$ cat src/rtl/ad9866_rx_agc.sv
// Receive AGC for the AD9866: windowed clip/level evaluation drives a gain code,
// which is handed to the SPI controller over a req/ack handshake.
module ad9866_rx_agc #(
  parameter int GAIN_W    = 6,
  parameter int GAIN_MIN  = 0,
  parameter int GAIN_MAX  = 60,
  parameter int GAIN_INIT = 40,
  parameter int DEC_STEP  = 3,
  parameter int WINDOW    = 76800,
  parameter int HANG      = 8,
  parameter int SETTLE    = 256
) (
  input  logic              clk,
  input  logic              rst,
  input  logic              agc_en,
  input  logic [GAIN_W-1:0] gain_manual,
  input  logic              rxclip,
  input  logic              rxgoodlvl,
  output logic              rxclrstatus,
  output logic [GAIN_W-1:0] gain,
  output logic              gain_req,
  input  logic              gain_ack,
  output logic              gain_at_lim
);

  localparam int WIN_W  = $clog2(WINDOW);
  localparam int HANG_W = $clog2(HANG + 1);
  localparam int SET_W  = $clog2(SETTLE + 1);

  typedef enum logic [1:0] {ST_COUNT, ST_EVAL, ST_REQ, ST_SETTLE} state_t;

  state_t              state_q, state_d;
  logic [GAIN_W-1:0]   gain_q, gain_d, gain_nxt;
  logic                req_q, req_d;
  logic [WIN_W-1:0]    win_q, win_d;
  logic [HANG_W-1:0]   hang_q, hang_d;
  logic [SET_W-1:0]    set_q, set_d;

  function automatic logic [GAIN_W-1:0] clamp_gain(input logic [GAIN_W-1:0] g);
    logic signed [GAIN_W:0] v;
    v = $signed({1'b0, g});
    if (v < $signed((GAIN_W+1)'(GAIN_MIN)))      return GAIN_W'(GAIN_MIN);
    else if (v > $signed((GAIN_W+1)'(GAIN_MAX))) return GAIN_W'(GAIN_MAX);
    else                                         return g;
  endfunction

  function automatic logic [GAIN_W-1:0] sat_dec(input logic [GAIN_W-1:0] g);
    logic signed [GAIN_W:0] v;
    v = $signed({1'b0, g}) - $signed((GAIN_W+1)'(DEC_STEP));
    if (v < $signed((GAIN_W+1)'(GAIN_MIN))) return GAIN_W'(GAIN_MIN);
    else                                    return v[GAIN_W-1:0];
  endfunction

  function automatic logic [GAIN_W-1:0] sat_inc(input logic [GAIN_W-1:0] g);
    logic signed [GAIN_W:0] v;
    v = $signed({1'b0, g}) + $signed((GAIN_W+1)'(1));
    if (v > $signed((GAIN_W+1)'(GAIN_MAX))) return GAIN_W'(GAIN_MAX);
    else                                    return v[GAIN_W-1:0];
  endfunction

  // Reset parks in REQ with gain_req low so the initial gain is programmed once rst drops.
  always_ff @(posedge clk) begin
    if (rst) begin
      state_q <= ST_REQ;
      gain_q  <= GAIN_W'(GAIN_INIT);
      req_q   <= 1'b0;
      win_q   <= '0;
      hang_q  <= '0;
      set_q   <= '0;
    end else begin
      state_q <= state_d;
      gain_q  <= gain_d;
      req_q   <= req_d;
      win_q   <= win_d;
      hang_q  <= hang_d;
      set_q   <= set_d;
    end
  end

  always_comb begin
    state_d  = state_q;
    gain_d   = gain_q;
    win_d    = win_q;
    hang_d   = hang_q;
    set_d    = set_q;
    gain_nxt = gain_q;
    case (state_q)
      ST_COUNT: begin
        win_d = win_q + WIN_W'(1);
        // Manual mode keeps the window idle so re-enabling the loop starts fresh.
        if (!agc_en) begin
          win_d  = '0;
          hang_d = '0;
          if (clamp_gain(gain_manual) != gain_q) begin
            gain_d  = clamp_gain(gain_manual);
            state_d = ST_REQ;
          end
        end else if (win_q == WIN_W'(WINDOW - 1)) begin
          win_d   = '0;
          state_d = ST_EVAL;
        end
      end
      ST_EVAL: begin
        if (rxclip) begin
          gain_nxt = sat_dec(gain_q);
          hang_d   = '0;
        end else if (rxgoodlvl) begin
          hang_d = '0;
        end else if (hang_q == HANG_W'(HANG - 1)) begin
          gain_nxt = sat_inc(gain_q);
          hang_d   = '0;
        end else begin
          hang_d = hang_q + HANG_W'(1);
        end
        if (gain_nxt != gain_q) begin
          gain_d  = gain_nxt;
          state_d = ST_REQ;
        end else begin
          state_d = ST_COUNT;
        end
      end
      ST_REQ: begin
        if (gain_ack) begin
          set_d   = '0;
          state_d = ST_SETTLE;
        end
      end
      ST_SETTLE: begin
        set_d = set_q + SET_W'(1);
        if (set_q == SET_W'(SETTLE - 1)) begin
          win_d   = '0;
          state_d = ST_COUNT;
        end
      end
      default: state_d = ST_REQ;
    endcase
    req_d = (state_d == ST_REQ);
  end

  always_comb begin
    rxclrstatus = (state_q == ST_EVAL) ||
                  ((state_q == ST_SETTLE) && (set_q == SET_W'(SETTLE - 1)));
    gain_at_lim = (gain_q == GAIN_W'(GAIN_MIN)) || (gain_q == GAIN_W'(GAIN_MAX));
  end

  assign gain     = gain_q;
  assign gain_req = req_q;

endmodule

$ cat config.mk
export PLATFORM = asap7
export DESIGN_NAME = ad9866_rx_agc
export DESIGN_NICKNAME = d
export VERILOG_FILES = /design/src/rtl/ad9866_rx_agc.sv
export SDC_FILE = /design/constraint.sdc
export NUM_CORES = 1
export LEC_CHECK = 0
export BUFFER_PORTS_ARGS = -buffer_cell BUFx4_ASAP7_75t_R
export CORE_MARGIN = 1
export CORE_UTILIZATION = 55
export CORNER = WC
export CTS_CLUSTER_DIAMETER = 40
export DETAILED_ROUTE_END_ITERATION = 8
export PLACE_DENSITY = 0.79
export REMOVE_ABC_BUFFERS = 1
export SLEW_MARGIN = 20
export SYNTH_ARGS = -nofsm -noshare
export SYNTH_HDL_FRONTEND = slang
export SYNTH_SLANG_ARGS = --single-unit
$ cat constraint.sdc
# times in ps, capacitances in fF
create_clock -name clk -period 450 [get_ports clk]
set_input_delay 90 -clock clk [delete_from_list [all_inputs] [get_ports clk]]
set_output_delay 90 -clock clk [all_outputs]
set_load 10 [all_outputs]
== Word-level counts from Yosys, hierarchy flattened ==
Index checks and enable logic that the tools add are counted.
Storage, ports and cells
  word-level logic and storage cells: 72
  register bits after elaboration: 39
  output and inout bits: 9
Operators by class
  equal/unequal tests: 15
  magnitude comparators: 3
  $add $sub $neg: 5
  reduce and logical (&&, ||, !) cells: 12
  mux-type cells: 31
Operator list (count)
  2-to-1 mux 6 bit: 12
  2-to-1 mux 17 bit: 3
  case mux 17 bit (2 select lines): 1
  case mux 9 bit (2 select lines): 1
  adder 17 x 1 -> 17 bit (second input constant): 1
  == test 17 bit (second input constant): 1
  2-to-1 mux 4 bit: 4
  2-to-1 mux 2 bit: 6
  inequality test 6 bit: 2
  case mux 6 bit (2 select lines): 1
  inequality test 2 bit (second input constant): 5
  adder 9 x 1 -> 9 bit (second input constant): 1
  == test 9 x 8 -> 1 bit (second input constant): 1
  2-to-1 mux 9 bit: 1
  case mux 2 bit (4 select lines): 1
  case mux 4 bit (2 select lines): 1
  adder 6 x 1 -> 7 bit (second input constant): 1
  greater-than comparator 7 bit (second input constant): 1
  less-than comparator 7 x 1 -> 1 bit (second input constant): 1
  subtractor 6 x 2 -> 7 bit (second input constant): 1
  == test 2 bit (second input constant): 3
  == test 6 bit (second input constant): 1
  greater-than comparator 6 bit (second input constant): 1
  zero test 6 bit: 1
  other kinds (9): 14

== Logic depth before layout (Yosys ltp) ==
Gate-level depths: netlist of run 1.
  word-level depth: 11
  depth in mapped cells: 10
  depth with buffers taken out: 5

== Worst setup path before layout of run 1 ==
OpenSTA, ideal clock, no wires.
  path type: register to output
  start: reg set_q[0]
  end: out rxclrstatus
  path slack: -53.5 ps
  cell stages (with the launch flop): 5
  buffers on the path: 0
  arrival time: 413.5 ps
  cells stage by stage: DFFHQNx1 > OR4x1 > OR5x1 > OR3x1 > NAND2x1
Between the ends
  word-level cells in the longest chain between the ends: 3
RTL lines
  from (decl): RTL line 37  | logic [SET_W-1:0] set_q, set_d;
  from (signal assigned): RTL line 76  | set_q <= set_d;
  == test 9 x 8 -> 1 bit: RTL line 142  | ((state_q == ST_SETTLE) && (set_q == SET_W'(SETTLE - 1)));
  logical AND 1 bit: RTL line 142
  logical OR 1 bit: RTL line 141  | rxclrstatus = (state_q == ST_EVAL) ||
  to (decl): RTL line 19  | output logic rxclrstatus,
No other way between the ends.

== Worst setup path in the final report of run 1 ==
Ends and elaborated chain as after synthesis.

==> metrics.txt, run 1 <==
outcome=finished with violations; violated checks=negative setup slack; Synth area leaders=DFFHQNx1 (29%), OR3x1 (6.2%), AO21x1 (4.8%); CTS root buffer=BUFx2; Slew Limit Headroom=58.84%; flops & latches, synth=39; setup TNS=-171.0 ps; die height=10.51 um; CP max stage cell=DFFHQNx1; largest net degree at the start of global routing=17; CP bufs+invs=1; row cnt=31; post-DP HPWL=566.7 um; Crit path required time=360 ps; Final Util=67.25%; Worst-Margin Slew=131.7 ps; setup slack after layout=-71.67 ps; Final Hold Vio Count=0; YS warnings=1; max-cap viol count=0; Gate Count Post-Synth=329; clk slew on worst S/H paths=63 ps; CTS Buffer Depth=2; RSZ-0062 raised after global routing=true; kind of critical path=register to output pin; wire per inst=1.612 um; DR vias=3,192; commonest cells after routing, fill and taps aside=BUFx2 (62), INVx1 (39), DFFHQNx1 (39); # IOs=21; H-Tree Depth=2; CP startpoint kind=register; Tmin final=521.7 ps; critical path endpoint category=output pin; crit path max fanout=2; mean area per synthesized cell=0.1210 um2; Final ANT Viol Nets=0; via/cell ratio=6.924; leading area contributor after synthesis=DFFHQNx1; Hold WC Path Type=primary input to register; Remaining DRCs=0; sequential fraction of the synthesis area=28.57%; Initial DRT Pass Iterations=4; Synth cell types=33; Period Utilization, post-route=115.9%; R2R setup slack=-17 ps; P_leak=651.7 nW; Die Span X=10.51 um; max frequency=1917 MHz; crit path cell chain=OR4x1, OR5x1, OR3x1, NAND2x1, BUFx6f; Max Slew Vio Count=0; CTS Buf Count=5; Primary FF master, synth=DFFHQNx1; Worst path max stage delay=96 ps; ys async rst share=0%; Tot GR Track Use=8.299%; initial drt markers=43; cell area after synthesis=39.80 um2; CP arrival=432 ps; core area=70.96 um2; Power Dens Cells=3017 nW/um2; CTS Hold Bufs=0; initial core utilization=56.09%; Layout area overhead=19.89%; GRT overflow=0; vias in the first global route=2,899; Layout Nets=410; Die ar.=110.4 um2; Top Family by Delay on Critical Path=simple AND/OR/NAND/NOR gates; share of the synthesized area in the top cell type=28.57%; commonest non-fill, non-tap cell in the layout=BUFx2; first-pass GRT wire length=1237 um; CTS tree=built; # diodes=0; final setup skew=10.82 ps; PortBufs=20; worst-skew pair later-pin latency=83 ps; Routed WL=743 um; share of layout cells above drive strength 1=39.10%; GP Congestion=0.5780; Max VDD drop=1159 uV; clk sink count=39; final setup vio count=12
==> power breakdown <==
part           internal, mW  leakage, nW  switching (mW)
registers            0.0806          101        0.000353
clock network        0.0182         11.8          0.0279
logic               0.00760          539         0.00861
total                 0.106          652          0.0369
==> layer usage <==
layer  GRT usage (%)  vias to the layer above  routed length, um
M1                 -                     1307                  -
M2             19.50                     1678                295
M3             17.01                      186                367
M4             2.021                       21                 65
M5             1.491                        0                 15
M6                 0                        0                  0
M7                 0                        -                  0
==> cell type report <==
type                            instances  area [um2]
Clock buffer                            6      0.5686
Clock inverter                          2      0.1750
Fill cell                             347       23.24
Inverter                               40       1.764
Multi-Input combinational cell        225       24.47
Sequential cell                        39       11.37
Tap cell                               62       1.808
Timing Repair Buffer                   87       7.567
==> timing repair <==
action | in CTS | in global routing
resized for setup | 9 | 3
setup buffers | 9 | 8
hold endpoints to repair | 0 | 0
pin swaps | 9 | 5
cloned | 0 | 1
setup endpoints to repair | 2 | 16
==> final timing paths <==
path | startpoint | end | cells after the start
hold reg to reg | win_q[14]$_SDFFE_PP0P_ | win_q[14]$_SDFFE_PP0P_ | 1
setup reg to reg | set_q[0]$_SDFFE_PP0P_ | gain_req$_SDFF_PP0_ | 8
setup / recovery | set_q[0]$_SDFFE_PP0P_ | rxclrstatus | 5
hold / removal | rst | win_q[14]$_SDFFE_PP0P_ | 4
==> worst min-delay path, delay by kind of cell <==
family          cells  cell delay [ps]
compound gates      2               32
buf+inv             2               58
==> synth_stat cells (2+ instances only) <==
cell type / number
INVx1: 40
DFFHQNx1: 39
OR3x1: 28
AO21x1: 22
AND3x1: 20
BUFx2: 16
NOR2x1: 16
OA211x2: 16
NAND2x1: 14
OAI21x1: 13
OR4x1: 13
OA21x2: 10
AOI21x1: 9
AND2x2: 8
OR2x2: 7
XNOR2x2: 7
AND4x1: 6
BUFx3: 5
BUFx6f: 5
OR5x1: 5
AOI211x1: 4
NOR3x1: 4
OA31x2: 4
AND5x1: 3
AO31x2: 3
OAI22x1: 3
AO32x1: 2
AOI221x1: 2
==> sequential cells by signal, indices dropped and copies added, names as in the netlist <==
name      count
gain_req      1
state_q       2
win_q        17
hang_q        4
gain          6
set_q         9
==> through the flow <==
stage | instances | hold slack (ps) | cell area, um2 | worst slack (ps) | power [mW]
finish | 461 | 67.64 | 47.72 | -71.67 | 0.1440
global route | 461 | 62.94 | 47.72 | -84.66 | 0.1473
CTS | 452 | 62.18 | 46.89 | -68.02 | 0.1438
detailed placement | 437 | 97.30 | 45.43 | 5.719 | 0.1003
global placement | 437 | 96.38 | 45.43 | 8.554 | 0.1002
floorplan | 303 | 81.32 | 37.47 | -54.04 | 0.09348
==> cell families after synthesis <==
logic type | share of synthesized area, %
and+or+nand+nor | 29.67
AOI/OAI and AO/OA | 28.28
buffers and inverters | 10.26
DFF | 28.57
xor gates and xnor gates | 3.223
Note: power is estimated with default switching activity, not from simulation.
==> inputs of run 2 (changes only) <==
Settings changed: CELL_PAD_IN_SITES_DETAIL_PLACEMENT set to 0, CELL_PAD_IN_SITES_GLOBAL_PLACEMENT set to 1, CORE_UTILIZATION 55 to 43.
==> metrics.txt, run 2 (synthesis gave the netlist of run 1 again) <==
CP arrival=419 ps (-13 ps); register area=11.37 um2 (unchanged); Crit path required time=360 ps (about the same); initial core utilization=44.07% (-12 points); Slew Limit Headroom=68.54% (+9.7 points); GP Congestion=0.5705 (-1.3%); vias in the first global route=2,960 (+2.1%); kind of critical path=register to output pin; Tot GR Track Use=7.339% (-0.96 points); M3 WL post-DR=386 um (+5.2%); number of flip-flops in the largest register=17 (unchanged); P_leak=663.3 nW (+1.8%); Layout Nets=414 (+0.98%); # IOs=21 (unchanged); post-DP HPWL=597.4 um (+5.4%); most flop-heavy register=win_q; final setup vio count=18 (+6); share of layout cells above drive strength 1=39.70% (+0.60 points); GRT overflow=0 (unchanged); Max Slew Vio Count=0 (unchanged); clk sink count=39 (unchanged); max frequency=1966 MHz (+2.5%); Max VDD drop=1031 uV (-11%); H-Tree Depth=2 (unchanged); CTS Buffer Depth=2 (unchanged); max-cap viol count=0 (unchanged); M2 Wirelength=338 um (+15%); commonest cells after routing, fill and taps aside=BUFx2 (63), INVx1 (39), DFFHQNx1 (39); Hold WC Path Type=primary input to register; core area=90.32 um2 (+27%); Tmin final=508.7 ps (-12.92 ps); Remaining DRCs=0 (unchanged); routed wl M4=61 um (-6.2%); dpl ws=-4.705 ps (-10.42 ps); DR vias=3,187 (-0.16%); max layer used=M5; Final Hold Vio Count=0 (unchanged); # diodes=0 (unchanged); first-pass GRT wire length=1318 um (+6.5%); multi-input logic area=24.47 um2 (unchanged); Power Dens Cells=2952 nW/um2 (-2.1%); Worst path max stage delay=89 ps (-7 ps); crit path cell chain=OR4x1, OR5x1, OR3x1, NAND2x1, BUFx6f; critical path endpoint category=output pin; CTS Buf Count=5 (unchanged); commonest non-fill, non-tap cell in the layout=BUFx2; RSZ-0062 raised after global routing=true; CP max stage cell=DFFHQNx1; CTS Hold Bufs=0 (unchanged); CTS root buffer=BUFx2; Initial DRT Pass Iterations=2 (-2); row cnt=35 (+13%); CTS tree=built; die height=11.62 um (+11%); PortBufs=20 (unchanged); violated checks=negative setup slack; clk slew on worst S/H paths=57 ps (-6 ps); largest net degree at the start of global routing=18 (+1); crit path max fanout=2 (unchanged); Layout area overhead=21.06%; outcome=finished with violations; wire per inst=1.698 um (+5.3%); initial drt markers=48 (+12%); Final ANT Viol Nets=0 (unchanged); setup slack after layout=-58.75 ps (+12.92 ps); Worst-Margin Slew=100.7 ps (-31.04 ps); Die Span X=11.62 um (+11%); via/cell ratio=6.738 (-2.7%); overall power=142.3 uW (-1.2%); Routed WL=803 um (+8.1%); final setup skew=10.43 ps (-0.3954 ps); fill cell count=531 (+53%); Period Utilization, post-route=113.1% (-2.9 points); worst-skew pair later-pin latency=80 ps (-3 ps); Die ar.=135.0 um2 (+22%); CP startpoint kind=register
[run 2: cell types whose count changed in the layout (fill, tap and decap cells not counted)]
| cell | previous run | this run |
|---|---|---|
| BUFx2 | 62 | 63 |
| BUFx3 | 3 | 10 |
| BUFx4 | 18 | 17 |
| BUFx4f | 0 | 1 |
| BUFx6f | 9 | 7 |
| INVx3 | 1 | 0 |
| INVx5 | 1 | 0 |
[run 2: worst paths after layout]
kind / to / startpoint / slack (ps) / cells after the start
hold reg to reg: win_q[14]$_SDFFE_PP0P_ / win_q[14]$_SDFFE_PP0P_ / 96 / 1
setup reg to reg: win_q[13]$_SDFFE_PP0P_ / set_q[3]$_SDFFE_PP0P_ / -39 / 8
hold / removal: set_q[6]$_SDFFE_PP0P_ / rst / 49 / 2
setup / recovery: rxclrstatus / set_q[3]$_SDFFE_PP0P_ / -59 / 5
[run 2: what timing repair did]
action / CTS / global route
hold endpoints to repair: 0 / 0
cloned: 1 / 0
setup endpoints to repair: 6 / 25
pin swaps: 9 / 11
setup buffers: 13 / 11
gates resized for setup: 9 / 7
[run 2: stage by stage]
stage,util (%),instance area (um2),TNS [ps],hold slack (ps),instances
final,53.35,48.19,-450.0,48.50,473
after global routing,53.35,48.19,-674.2,47.42,473
after CTS,52.17,47.12,-97.93,50.99,462
after detailed placement,50.04,45.20,-4.705,95.47,442
after global placement,50.04,45.20,0,97.31,442
after floorplan,-,37.47,-304.5,81.32,303
[run 2: worst max-delay path, delay by kind of cell (launching register included)]
| family | cells | cell delay [ps] |
|---|---|---|
| buffers and inverters | 1 | 38 |
| AND/OR/NAND/NOR | 4 | 213 |
| flip-flops | 1 | 89 |
[run 2: final cells by class]
type | count | area share (%)
Inverter | 40 | 3.661
Clock buffer | 8 | 1.483
Multi-Input combinational cell | 225 | 50.77
Sequential cell | 39 | 23.60
Tap cell | 70 | 4.236
Timing Repair Buffer | 91 | 16.25
[run 2: where the power goes]
group	switching (mW)	total, mW	leakage [nW]	internal, mW
Combinational	0.00854	0.0163	551	0.00724
Sequential	0.000184	0.0809	101	0.0806
Clock	0.0256	0.0451	10.8	0.0195
[run 2: per-layer routing]
| layer | GRT usage [%] | vias to the layer above |
|---|---|---|
| M7 | 0 | - |
| M4 | 1.478 | 19 |
| M5 | 1.592 | 0 |
| M6 | 0 | 0 |
| M1 | - | 1315 |
| M3 | 14.48 | 127 |
| M2 | 18.06 | 1726 |
==> inputs of run 3 (changes only) <==
Settings changed: REMOVE_ABC_BUFFERS 1 to not set.
==> metrics.txt, run 3 (synthesis gave the netlist of run 1 again) <==
Hold WC Path Type=primary input to register; max-cap viol count=0 (unchanged); setup TNS=-115.5 ps (+334.5 ps); # diodes=0 (unchanged); Tmin final=517.6 ps (+8.891 ps); largest net degree at the start of global routing=17 (-1); initial core utilization=44.07% (unchanged); Final Hold Vio Count=0 (unchanged); Die Span X=11.62 um (unchanged); fin cells=458 (-3.2%); number of flip-flops in the largest register=17 (unchanged); max frequency=1932 MHz (-1.7%); kind of critical path=register to output pin; # IOs=21 (unchanged); Max VDD drop=1225 uV (+19%); Inst Count DP=431 (-2.5%); Worst path max stage delay=92 ps (+2 ps); fill cell count=481 (-9.4%); final setup skew=9.590 ps (-0.8390 ps); Initial DRT Pass Iterations=3 (+1); worst hold slack=61.81 ps (+13.31 ps); M2 Wirelength=339 um (+0.30%); Power Dens Cells=3063 nW/um2 (+3.7%); CP max stage cell=DFFHQNx1; Post-Syn Nets=341; crit path cell chain=OR4x1, OR5x1, OR3x1, NAND2x2, BUFx6f; via/cell ratio=6.838 (+1.5%); setup slack after layout=-67.64 ps (-8.892 ps); routed wl M4=49 um (-20%); post-DP HPWL=574.5 um (-3.8%); Layout Nets=399 (-3.6%); CTS Buffer Depth=2 (unchanged); CTS Buf Count=5 (unchanged); Remaining DRCs=0 (unchanged); post-placement cell area=44.48 um2 (-1.6%); violated checks=negative setup slack; die height=11.62 um (unchanged); GRT overflow=0 (unchanged); Layout area overhead=18.57%; clk slew on worst S/H paths=65 ps (+8 ps); commonest non-fill, non-tap cell in the layout=BUFx2; CP arrival=428 ps (+9 ps); core area=90.32 um2 (unchanged); wire per inst=1.725 um (+1.6%); PortBufs=20 (unchanged); most flop-heavy register=win_q; H-Tree Depth=2 (unchanged); DR vias=3,132 (-1.7%); Die ar.=135.0 um2 (unchanged); vias in the first global route=2,866 (-3.2%); final instance area=47.20 um2 (-2.1%); P_leak=632.7 nW (-4.6%); crit path max fanout=2 (unchanged); critical path endpoint category=output pin; dpl ws=-0.2643 ps (+4.440 ps); worst-skew pair later-pin latency=82 ps (+2 ps); Slew Limit Headroom=57.75% (-11 points); Max Slew Vio Count=0 (unchanged); Tot GR Track Use=7.158% (-0.18 points); clk sink count=39 (unchanged); Worst-Margin Slew=135.2 ps (+34.52 ps); CP startpoint kind=register; M3 WL post-DR=384 um (-0.52%); share of layout cells above drive strength 1=37.63% (-2.1 points); outcome=finished with violations; Routed WL=790 um (-1.6%); GP Congestion=0.5606 (-1.7%); first-pass GRT wire length=1294 um (-1.8%); R2R setup slack=-13 ps (+26 ps); final setup vio count=8 (-10); CTS root buffer=BUFx2; commonest cells after routing, fill and taps aside=BUFx2 (51), INVx1 (40), DFFHQNx1 (39); Period Utilization, post-route=115.0% (+2.0 points); Final ANT Viol Nets=0 (unchanged); Crit path required time=360 ps (about the same); initial drt markers=67 (+40%); CTS tree=built; row cnt=35 (unchanged); RSZ-0062 raised after global routing=true
[run 3: cell count changes in the layout (fill, tap and decap cells not counted), sizes merged]
| cell | previous run | this run |
|---|---|---|
| INV | 40 | 42 |
| BUF | 99 | 82 |
[run 3: layer usage]
layer,global-route usage [%],part of all wire (%),vias to the layer above
M2,17.27,43,1708
M7,0,0,-
M1,-,-,1284
M3,14.43,49,125
M4,1.419,6.2,15
M6,0,0,0
M5,1.561,2.0,0
[run 3: final timing paths]
check | endpoint | start | cells past startpoint
max | rxclrstatus | set_q[3]$_SDFFE_PP0P_ | 5
min | set_q[6]$_SDFFE_PP0P_ | gain_ack | 4
max reg2reg | win_q[13]$_SDFFE_PP0P_ | set_q[3]$_SDFFE_PP0P_ | 7
min reg2reg | win_q[14]$_SDFFE_PP0P_ | win_q[14]$_SDFFE_PP0P_ | 1
[run 3: critical path: cells and delay by family (launching register included)]
family	cells	cell delay, ps
buf+inv	1	36
flops	1	92
simple gates	4	218
[run 3: cell type report]
type                       count  area [um2]  share of cell area, %
multi-input combinational    225       24.65                  52.24
inverter                      40       1.750                  3.707
tap                           70       2.041                  4.325
sequential                    39       11.37                  24.10
clock buffer                   6      0.5686                  1.205
clock inverter                 2      0.1750                 0.3707
timing repair buffer          76       6.634                  14.06
[run 3: power by group]
group          total, mW  switching (mW)  internal, mW
clock network     0.0476          0.0292        0.0183
registers         0.0810        0.000246        0.0806
logic             0.0160         0.00842       0.00705
total              0.145          0.0379         0.106
[run 3: what timing repair did]
item                       in CTS  in global routing
setup buffers                  11                  8
pin swaps                       4                  2
hold buffers                    0                  0
gates resized for setup         6                  8
setup endpoints to repair       2                 25
gates cloned                    0                  1
[run 3: per-stage QoR]
step                      power [mW]  util, %
after CTS                     0.1446    51.03
after floorplan              0.09523        -
final                         0.1446    52.25
after global routing          0.1484    52.25
after detailed placement     0.09963    49.25
after global placement       0.09960    49.25
